`config.mk`:
```
export PLATFORM = ihp-sg13g2
export DESIGN_NAME = data_mem_arbiter
export DESIGN_NICKNAME = d
export VERILOG_FILES = /design/src/rtl/riscv_cpu_pkg.sv /design/src/rtl/dmem_id_fifo.sv /design/src/rtl/data_mem_arbiter.sv
export SDC_FILE = /design/constraint.sdc
export NUM_CORES = 1
export LEC_CHECK = 0
export ABC_AREA = 1
export BUFFER_PORTS_ARGS = -buffer_cell sg13g2_buf_2
export CAP_MARGIN = 20
export CELL_PAD_IN_SITES_DETAIL_PLACEMENT = 1
export CELL_PAD_IN_SITES_GLOBAL_PLACEMENT = 1
export CORE_ASPECT_RATIO = 0.7
export CORE_UTILIZATION = 21
export DETAILED_ROUTE_END_ITERATION = 7
export PLACE_DENSITY = 0.86
export SYNTH_ARGS = -nofsm -noshare
export SYNTH_HDL_FRONTEND = slang
export SYNTH_SLANG_ARGS = --single-unit
```
`constraint.sdc`:
```
create_clock -name clk_i -period 1.8 [get_ports clk_i]
set_clock_uncertainty 0.15 [all_clocks]
set_input_delay 0.36 -clock clk_i [delete_from_list [all_inputs] [get_ports clk_i]]
set_output_delay 0.36 -clock clk_i [all_outputs]
set_load 0.01 [all_outputs]
```
`src/rtl/riscv_cpu_pkg.sv`:
```
// Shared core definitions used by the data-memory arbiter and its ID FIFO.
package riscv_cpu_pkg;

  // Number of requesters sharing the data-memory port.
  localparam int unsigned NUM_DMEM_MASTERS = 2;

  // Native core data-path width carried by the request bundle.
  localparam int unsigned DMEM_XLEN = 32;

  // Master identifiers; the value is also the index into the per-master ports.
  typedef enum logic {
    DMEM_DBG = 1'b0,
    DMEM_LSU = 1'b1
  } dmem_master_e;

  // One master's request fields, bundled so the mux selects a single value.
  typedef struct packed {
    logic [DMEM_XLEN-1:0] addr;
    logic                 we;
    logic [3:0]           be;
    logic [DMEM_XLEN-1:0] wdata;
  } dmem_req_t;

  // Arbiter selection state: free to arbitrate, or held on an ungranted request.
  typedef enum logic {
    ARB_OPEN = 1'b0,
    ARB_HOLD = 1'b1
  } arb_state_e;

endpackage

```
`src/rtl/dmem_id_fifo.sv`:
```
// Small synchronous FIFO that records the owner of each outstanding
// memory transaction, oldest first.
module dmem_id_fifo #(
  parameter int unsigned DEPTH = 2,
  parameter int unsigned WIDTH = 1,
  localparam int unsigned PTR_W = (DEPTH > 1) ? $clog2(DEPTH) : 1,
  localparam int unsigned CNT_W = $clog2(DEPTH + 1)
) (
  input  logic             clk_i,
  input  logic             rst_i,
  input  logic             push,
  input  logic [WIDTH-1:0] push_data,
  input  logic             pop,
  output logic [WIDTH-1:0] head,
  output logic [CNT_W-1:0] count
);

  logic [WIDTH-1:0] mem [DEPTH];
  logic [PTR_W-1:0] wr_ptr;
  logic [PTR_W-1:0] rd_ptr;

  // Storage is not reset; validity is tracked by count alone.
  always_ff @(posedge clk_i) begin
    if (push) begin
      mem[wr_ptr] <= push_data;
    end
  end

  // Pointers wrap modulo DEPTH, which need not be a power of two.
  always_ff @(posedge clk_i) begin
    if (rst_i) begin
      wr_ptr <= '0;
      rd_ptr <= '0;
    end else begin
      if (push) begin
        wr_ptr <= (wr_ptr == PTR_W'(DEPTH - 1)) ? '0 : wr_ptr + 1'b1;
      end
      if (pop) begin
        rd_ptr <= (rd_ptr == PTR_W'(DEPTH - 1)) ? '0 : rd_ptr + 1'b1;
      end
    end
  end

  // Occupancy; a simultaneous push and pop leaves it unchanged.
  always_ff @(posedge clk_i) begin
    if (rst_i) begin
      count <= '0;
    end else begin
      case ({push, pop})
        2'b10:   count <= count + 1'b1;
        2'b01:   count <= count - 1'b1;
        default: count <= count;
      endcase
    end
  end

  assign head = mem[rd_ptr];

endmodule

```
`src/rtl/data_mem_arbiter.sv`:
```
// Round-robin arbiter sharing the data-memory port between the debug/DMA
// port (master 0) and the load/store unit (master 1). Responses are routed
// back in order using a FIFO of transaction owners.
//
// state    | meaning
// ARB_OPEN | no pending ungranted request; selection follows round-robin
// ARB_HOLD | a request is waiting for grant; selection pinned to lock_id
module data_mem_arbiter
  import riscv_cpu_pkg::*;
#(
  parameter int unsigned DATA_WIDTH      = 32,
  parameter int unsigned MAX_OUTSTANDING = 2
) (
  input  logic                                        clk_i,
  input  logic                                        rst_i,
  input  logic [NUM_DMEM_MASTERS-1:0]                 m_req_i,
  output logic [NUM_DMEM_MASTERS-1:0]                 m_gnt_o,
  output logic [NUM_DMEM_MASTERS-1:0]                 m_rvalid_o,
  input  logic [NUM_DMEM_MASTERS-1:0][DATA_WIDTH-1:0] m_addr_i,
  input  logic [NUM_DMEM_MASTERS-1:0]                 m_we_i,
  input  logic [NUM_DMEM_MASTERS-1:0][3:0]            m_be_i,
  input  logic [NUM_DMEM_MASTERS-1:0][DATA_WIDTH-1:0] m_wdata_i,
  output logic [DATA_WIDTH-1:0]                       m_rdata_o,
  output logic                                        data_req_o,
  input  logic                                        data_gnt_i,
  input  logic                                        data_rvalid_i,
  output logic [DATA_WIDTH-1:0]                       data_addr_o,
  output logic                                        data_we_o,
  output logic [3:0]                                  data_be_o,
  output logic [DATA_WIDTH-1:0]                       data_wdata_o,
  input  logic [DATA_WIDTH-1:0]                       data_rdata_i,
  output logic                                        err_o
);

  localparam int unsigned CNT_W = $clog2(MAX_OUTSTANDING + 1);

  arb_state_e   state_q, state_d;
  dmem_master_e lock_id_q, lock_id_d;
  dmem_master_e rr_last_q;
  dmem_master_e sel;
  logic         full;
  logic         handshake;
  logic         pop;
  logic         err_q;
  logic [0:0]   fifo_head;
  logic [CNT_W-1:0] count;

  dmem_req_t [NUM_DMEM_MASTERS-1:0] bundle;
  dmem_req_t                        sel_bundle;

  // Pack each master's request fields into the core-width bundle.
  for (genvar i = 0; i < NUM_DMEM_MASTERS; i++) begin : g_bundle
    assign bundle[i].addr  = DMEM_XLEN'(m_addr_i[i]);
    assign bundle[i].we    = m_we_i[i];
    assign bundle[i].be    = m_be_i[i];
    assign bundle[i].wdata = DMEM_XLEN'(m_wdata_i[i]);
  end

  // Issue gating depends only on registered occupancy, so rvalid never
  // reaches data_req_o combinationally.
  assign full = (count == CNT_W'(MAX_OUTSTANDING));

  // Selection, request issue and hold-state transitions.
  always_comb begin
    state_d   = state_q;
    lock_id_d = lock_id_q;
    sel       = DMEM_DBG;
    if (state_q == ARB_HOLD) begin
      sel = lock_id_q;
    end else if (&m_req_i) begin
      sel = (rr_last_q == DMEM_LSU) ? DMEM_DBG : DMEM_LSU;
    end else if (m_req_i[DMEM_LSU]) begin
      sel = DMEM_LSU;
    end
    data_req_o = m_req_i[sel] & ~full;
    handshake  = data_req_o & data_gnt_i;
    if (data_req_o && !data_gnt_i) begin
      state_d   = ARB_HOLD;
      lock_id_d = sel;
    end else begin
      state_d = ARB_OPEN;
    end
  end

  // Hold state, lock owner, round-robin pointer and sticky error.
  always_ff @(posedge clk_i) begin
    if (rst_i) begin
      state_q   <= ARB_OPEN;
      lock_id_q <= DMEM_DBG;
      rr_last_q <= DMEM_LSU;
      err_q     <= 1'b0;
    end else begin
      state_q   <= state_d;
      lock_id_q <= lock_id_d;
      if (handshake) begin
        rr_last_q <= sel;
      end
      if (data_rvalid_i && (count == '0)) begin
        err_q <= 1'b1;
      end
    end
  end

  // Grant goes only to the selected master; responses go to the FIFO head.
  always_comb begin
    m_gnt_o    = '0;
    m_rvalid_o = '0;
    m_gnt_o[sel]       = handshake;
    m_rvalid_o[fifo_head] = pop;
  end

  assign pop = data_rvalid_i & (count != '0);

  dmem_id_fifo #(
    .DEPTH (MAX_OUTSTANDING),
    .WIDTH (1)
  ) u_id_fifo (
    .clk_i     (clk_i),
    .rst_i     (rst_i),
    .push      (handshake),
    .push_data (sel),
    .pop       (pop),
    .head      (fifo_head),
    .count     (count)
  );

  assign sel_bundle   = bundle[sel];
  assign data_addr_o  = DATA_WIDTH'(sel_bundle.addr);
  assign data_we_o    = sel_bundle.we;
  assign data_be_o    = sel_bundle.be;
  assign data_wdata_o = DATA_WIDTH'(sel_bundle.wdata);
  assign m_rdata_o    = data_rdata_i;
  assign err_o        = err_q;

endmodule

```
---- Yosys cells after proc, flatten, opt, wreduce, memory -nomap -nowiden ----
Memories as Yosys holds them, arrays and structs flattened. A register that Yosys moved wholly into a read port is not among the register bits.
Cells that the tools add are included.
storage, ports and cells
  register bits ........................... 8
  memory bits (writable) .................. 2
  memories kept ........................... 1
memory list
  name           depth  bits a word  read ports  clocked after memory_dff  wr ports  line                source
  u_id_fifo.mem  2      1            1           1                         1         dmem_id_fifo.sv:18  logic [WIDTH-1:0] mem [DEPTH];
cells by class
  add/subtract/negate cells ............... 4
  equal/unequal tests ..................... 3
  $lt $le $gt $ge ......................... 4
  reductions and logical operators ........ 9
  multiplexer cells ....................... 20
  bitwise gates (word level) .............. 6
operators with widths
  kind                   count
  $mux W69               2
  $mux W1                15
  $and A2 B2 Y2          2
  $eq A2 B2 Y1 const B   2
  $logic_and A1 B1 Y1    4
  $lt A1 B2 Y1 const B   2
  $pmux W2 S2            1
  $reduce_bool A2 Y1     2
  $and A1 B1 Y1          3
  $add A1 B1 Y1 const B  2
  $add A2 B1 Y2 const B  1
  $demux W1 S1           2
  $eq A2 B1 Y1 const B   1
  $ge A1 B1 Y1 const B   2
  $logic_not A2 Y1       1
  $reduce_and A2 Y1      1
  $sub A2 B1 Y2 const B  1
  $logic_not A1 Y1       1
  $not A1 Y1             1

---- Depth between registers and ports, before layout ----
  word-level depth ........................ 9
  mapped depth ............................ 10

---- Hierarchy ----
A second synthesis with hierarchy kept.
second synthesis, totals
  cell total of the unflattened synthesis .. 186
  area total of the unflattened synthesis .. 2946.6 µm²
modules (own cells, without submodules)
  module            cells an instance  area an instance (µm²)  times used
  data_mem_arbiter  149                2346.0                  1
  dmem_id_fifo      37                 600.6                   1

---- Worst setup path before layout ----
No wires, ideal clock.
  path kind ............................... input -> output
  from .................................... in m_req_i[1]
  to ...................................... out data_addr_o[0]
  setup slack ............................. 371 ps
  arrival ................................. 919 ps
  stages on the path ...................... 7
  data required time ...................... 1290 ps
  cells stage by stage .................... inv_4 nor2_2 nand2_2 nand2_1 buf_4 buf_8 mux2_1
on the way
  longest elaborated chain between the ends .. 5
ends and longest elaborated chain
  what                                              line                                            source
  from (decl)                                       data_mem_arbiter.sv:16                          input logic [NUM_DMEM_MASTERS-1:0] m_req_i,
  $mux W1 or $reduce_and A2 Y1 (tied branches)      data_mem_arbiter.sv:72, data_mem_arbiter.sv:70
  $mux W1 (*)                                       data_mem_arbiter.sv:70                          end else if (&m_req_i) begin
  $mux W1 (*)                                       data_mem_arbiter.sv:68                          if (state_q == ARB_HOLD) begin
  $mux W69 (implied by the code) (*) (2 in series)  data_mem_arbiter.sv:127                         assign sel_bundle = bundle[sel];
  to (decl)                                         data_mem_arbiter.sv:27                          output logic [DATA_WIDTH-1:0] data_addr_o,
Every way passes the cells marked *; elsewhere a longest branch is shown, timed or not. The select of a mux whose other input is x is not followed.

---- Final worst setup path ----
  from .................................... in m_req_i[1]
  to ...................................... out data_addr_o[11]
Same word-level chain as after synthesis.

==> results list <==
- Run status: finished clean
- Beginning of the worst hold path: u_id_fifo.rd_ptr
- Metal3 global-route usage: 12.1%
* Relative slew slack: around nine tenths
- The number of global-route vias before repair is 2039.
- First-pass GRT wire length: 17500 um
* Count of warnings emitted by yosys: 1
* Power share of the sequential group: ~34%
* Overall track demand over capacity in global routing: 7.13%
- Critical path's top delay family: buffers and inverters
- The worst setup path is launched from an input port.
- Seq/Total Area, Yosys: about 20%
* R2R setup slack: about 0.53 ns
- Die Span Y: approximately 130 um
* CP max-delay cell: mux2_1
- Average detailed-routed wire length per instance: 33.7 um
- Die Outline Area: ~0.022 mm2
- Top cell type's share of synthesized area: a little under half
* Final hold violation count: 0
* Reg-to-Reg Start: u_id_fifo.count[1]
* Hold endpoint: u_id_fifo.rd_ptr
* Parity-gate share of the synthesized area counting xor and xnor cells: less than 1%
- Endpoint required time on the critical path: approximately 1.3 ns
- Once the floorplan was initialized, standard cells occupied between 20% and 30% of the core.
* Maximum achievable frequency: approximately 580 MHz
- After synthesis, the mean cell area works out to approximately 15 um2.
- In the finished design, the share of the clock period the worst path needs comes to 95.5%.
* Insertion delay of the later-clocked pin in the worst-skew pair: around 0.17 ns
* Worst vdd ir: 0.00546 V
- Per report_power, the combinational group accounts for between 50% and 60% of the total.
- Maximum cell stage delay along the critical path: between 0.2 and 0.25 ns
- Max clock buf depth: 2
- Summed over all layers, the routed wires come to 13000 um.
- Synthesis produced a netlist whose cell count is 179.
- Largest area contributor in the synthesized netlist: mux2_1
- In this run, post-CTS hold repair placed 0 buffers.
- In this run the number of H-tree levels came out at 1.
- Cell Pwr Density: between 200 and 300 mW/mm2
- Layer carrying the most global-route usage: Metal2
* Fraction of final layout cells with drive strength greater than 1: 62.1%
* Top area cells in the synthesized netlist: mux2_1, dfrbpq_1, buf_1
- After global routing the overflow that remains totals 0.
- Global routing consumed, on the Metal2 layer, 16.9% of the routing resources.
* Transition time at the pin with the least slew margin: around 0.24 ns
- The setup path with the least slack is of type in2out.
- Residual antenna-violating net count after detailed routing: 0
- Crit path max fanout: 8
* Number of ports placed on the die boundary: about 280
- Total Neg Setup Slack: 0 ns
- The synthesized netlist devotes between 5 and 6% of its cell area to compound gates.
- Using the TritonRoute via totals, the vias-per-cell ratio works out to roughly 4.9.
- Cell internal power was estimated by the tool at between 0.9 and 1 mW.
- End of the worst register-to-register path: u_id_fifo.count[1]
* Cells along the critical path: buf_2 -> inv_4 -> nor2_2 -> nand2_2 -> nand2_1 -> buf_8 -> buf_1 -> mux2_1 -> buf_2
- Utilization of the core after routing: approximately 37%
* Clock Pin Slew Worst Setup and Hold Paths: approximately 0.040 ns
- Max-fanout violation count: 0
- LEAKAGE: 477 nW
- Worst Reg2Reg Path Length in Cells: 8
- Count of port buffers added during placement: about 220
* Number of violations of the max-capacitance limit: 0
* Via count: 1900
* Die width: 171 um
* Count of TritonRoute iterations in the first routing pass: 4
* Number of setup violations in the final report: 0
- The flow inserted 0 tap cells.
- Critical Path Sink Type: primary output
- Simple-gate share of the synthesized area: 10.2%
- The number of antenna violations at the first check in global routing came to 0.
- In the routed design, unresolved DRC markers number 0.
* P&R area growth vs syn: 67.3%
* CTS Sinks: 11
- Net count, final: 562
- Global routing used 0% of the available Metal4 tracks.
* Final Critical Period: around 1.7 ns
* Setup repair after global routing missed its margin: false
* Multiplexer share of the synthesized area: 46.5%
- Entering global routing, the biggest net connects 9 pins.
- Detailed placement finished with a half-perimeter wire length of approximately 12000 um.
- Clock network fraction of total power: between 8 and 9%
* Switching power as a share of total power: 31.7%
* Net switching power figure: 0.418 mW
- The core region is 0.0123 mm2.
- Crit path buffers/inverters: 5
- Placement Rows: 24
- CP arrival: between 1 and 1.5 ns
- Among the stages of the critical path, the cell type that occurs most often is buf_2.
* Combinational family with the most area after synthesis: multiplexers
- The number of slew-limit violations in the final report is 0.
- Synthesized cell area: ~0.0027 mm2
- Along the worst hold path, the cell count comes to 1.
- Synthesis instantiated 22 different standard cells from the library.
- 0 antenna diodes ended up in the layout.
* Routability cong.: about 0.53
- Clock tree synthesis selected as its root buffer the cell buf_4.
- Clock tree synthesis inserted a total of 3 buffers.
* Number of design-rule violations left by the first detailed-router iteration: roughly 110
* FF+latch count, synth: 11
- CTS tree: built
- Path class of the lowest-slack min-delay path: reg2reg
- Summing internal, switching and leakage power gives 1.32 mW.
[flip-flops by register name, indices dropped and copies added, names as in the netlist, named ones only]
register          cells
u_id_fifo.mem         2
lock_id_q             1
err_o                 1
u_id_fifo.count       2
u_id_fifo.wr_ptr      1
u_id_fifo.rd_ptr      1
state_q               1
rr_last_q             1
[how the worst max path moves through the flow]
stage | start | end | depth (start not counted)
2_1_floorplan | m_req_i[1] | data_addr_o[0] | 7
3_3_place_gp | m_req_i[1] | data_wdata_o[6] | 9
3_5_place_dp | m_req_i[1] | data_addr_o[18] | 9
4_1_cts | m_req_i[1] | data_addr_o[18] | 9
5_1_grt | m_req_i[1] | data_addr_o[11] | 9
6_report | m_req_i[1] | data_addr_o[11] | 9
[power by group through the flow]
stage | combinational, mW | sequential, mW | clock [mW]
finish | 0.757 | 0.447 | 0.116
floorplan | 0.471 | 0.444 | 0
detailed placement | 0.761 | 0.452 | 0
global placement | 0.739 | 0.450 | 0
CTS | 0.765 | 0.448 | 0.121
global route | 0.825 | 0.454 | 0.133
[metrics by stage]
stage                     setup WS (ns)  std cells  hold WS [ns]  cell area, um2
after floorplan                   0.371        189         0.113            2810
after global placement           0.0530        381         0.122            4520
after detailed placement         0.0301        381         0.132            4520
after CTS                        0.0266        385         0.145            4570
after global routing           0.000212        385         0.165            4570
final                            0.0805        385         0.148            4570
[layer usage]
layer / vias up / routed length, um
Metal5: - / 0
Metal3: 8 / 6360
Metal1: 998 / -
Metal4: 0 / 41
Metal2: 894 / 6590
[cell usage after synthesis (all sizes together)]
master / count
nand2: 10
nand4: 1
a21oi: 9
nor2b: 1
o21ai: 5
xor2: 1
dfrbpq: 11
nor3: 3
buf: 41
and2: 1
nand3: 5
nand2b: 3
inv: 10
tiehi: 1
nor2: 7
mux2: 70
[layout make-up]
type	count	area, um2
fillers	944	7750
multi-input cells	116	1700
clock inverters	1	5.44
clock buffers	3	43.5
flip-flops and latches	11	539
inverters	10	59.9
repair buffers	233	2140
tie cells	11	79.8
[cell families (layout without fill, tap and decap cells)]
| kind of cell | Yosys count | in the layout |
|---|---|---|
| buf+inv | 51 | 247 |
| mux | 70 | 70 |
| xor+xnor | 1 | 1 |
| other cells | 1 | 11 |
| simple gates | 31 | 31 |
| compound gates | 14 | 14 |
| flops | 11 | 11 |
[cell usage in the layout, fill, tap and decap left out, drive strengths merged]
cell type | synthesis | final
and2 | 1 | 1
a21oi | 9 | 9
o21ai | 5 | 5
nand3 | 5 | 5
nand2b | 3 | 3
nand2 | 10 | 10
nand4 | 1 | 1
nor3 | 3 | 3
nor2 | 7 | 7
dfrbpq | 11 | 11
buf | 41 | 236
mux2 | 70 | 70
inv | 10 | 11
tiehi | 1 | 11
xor2 | 1 | 1
nor2b | 1 | 1
[repair_timing]
item / 4_1_cts / 5_1_grt
gates resized for setup: 0 / 2
endpoints found under the setup margin: 0 / 15
hold endpoints to repair: 0 / 0
setup buffers: 0 / 0
Note: power is estimated with default switching activity, not from simulation.
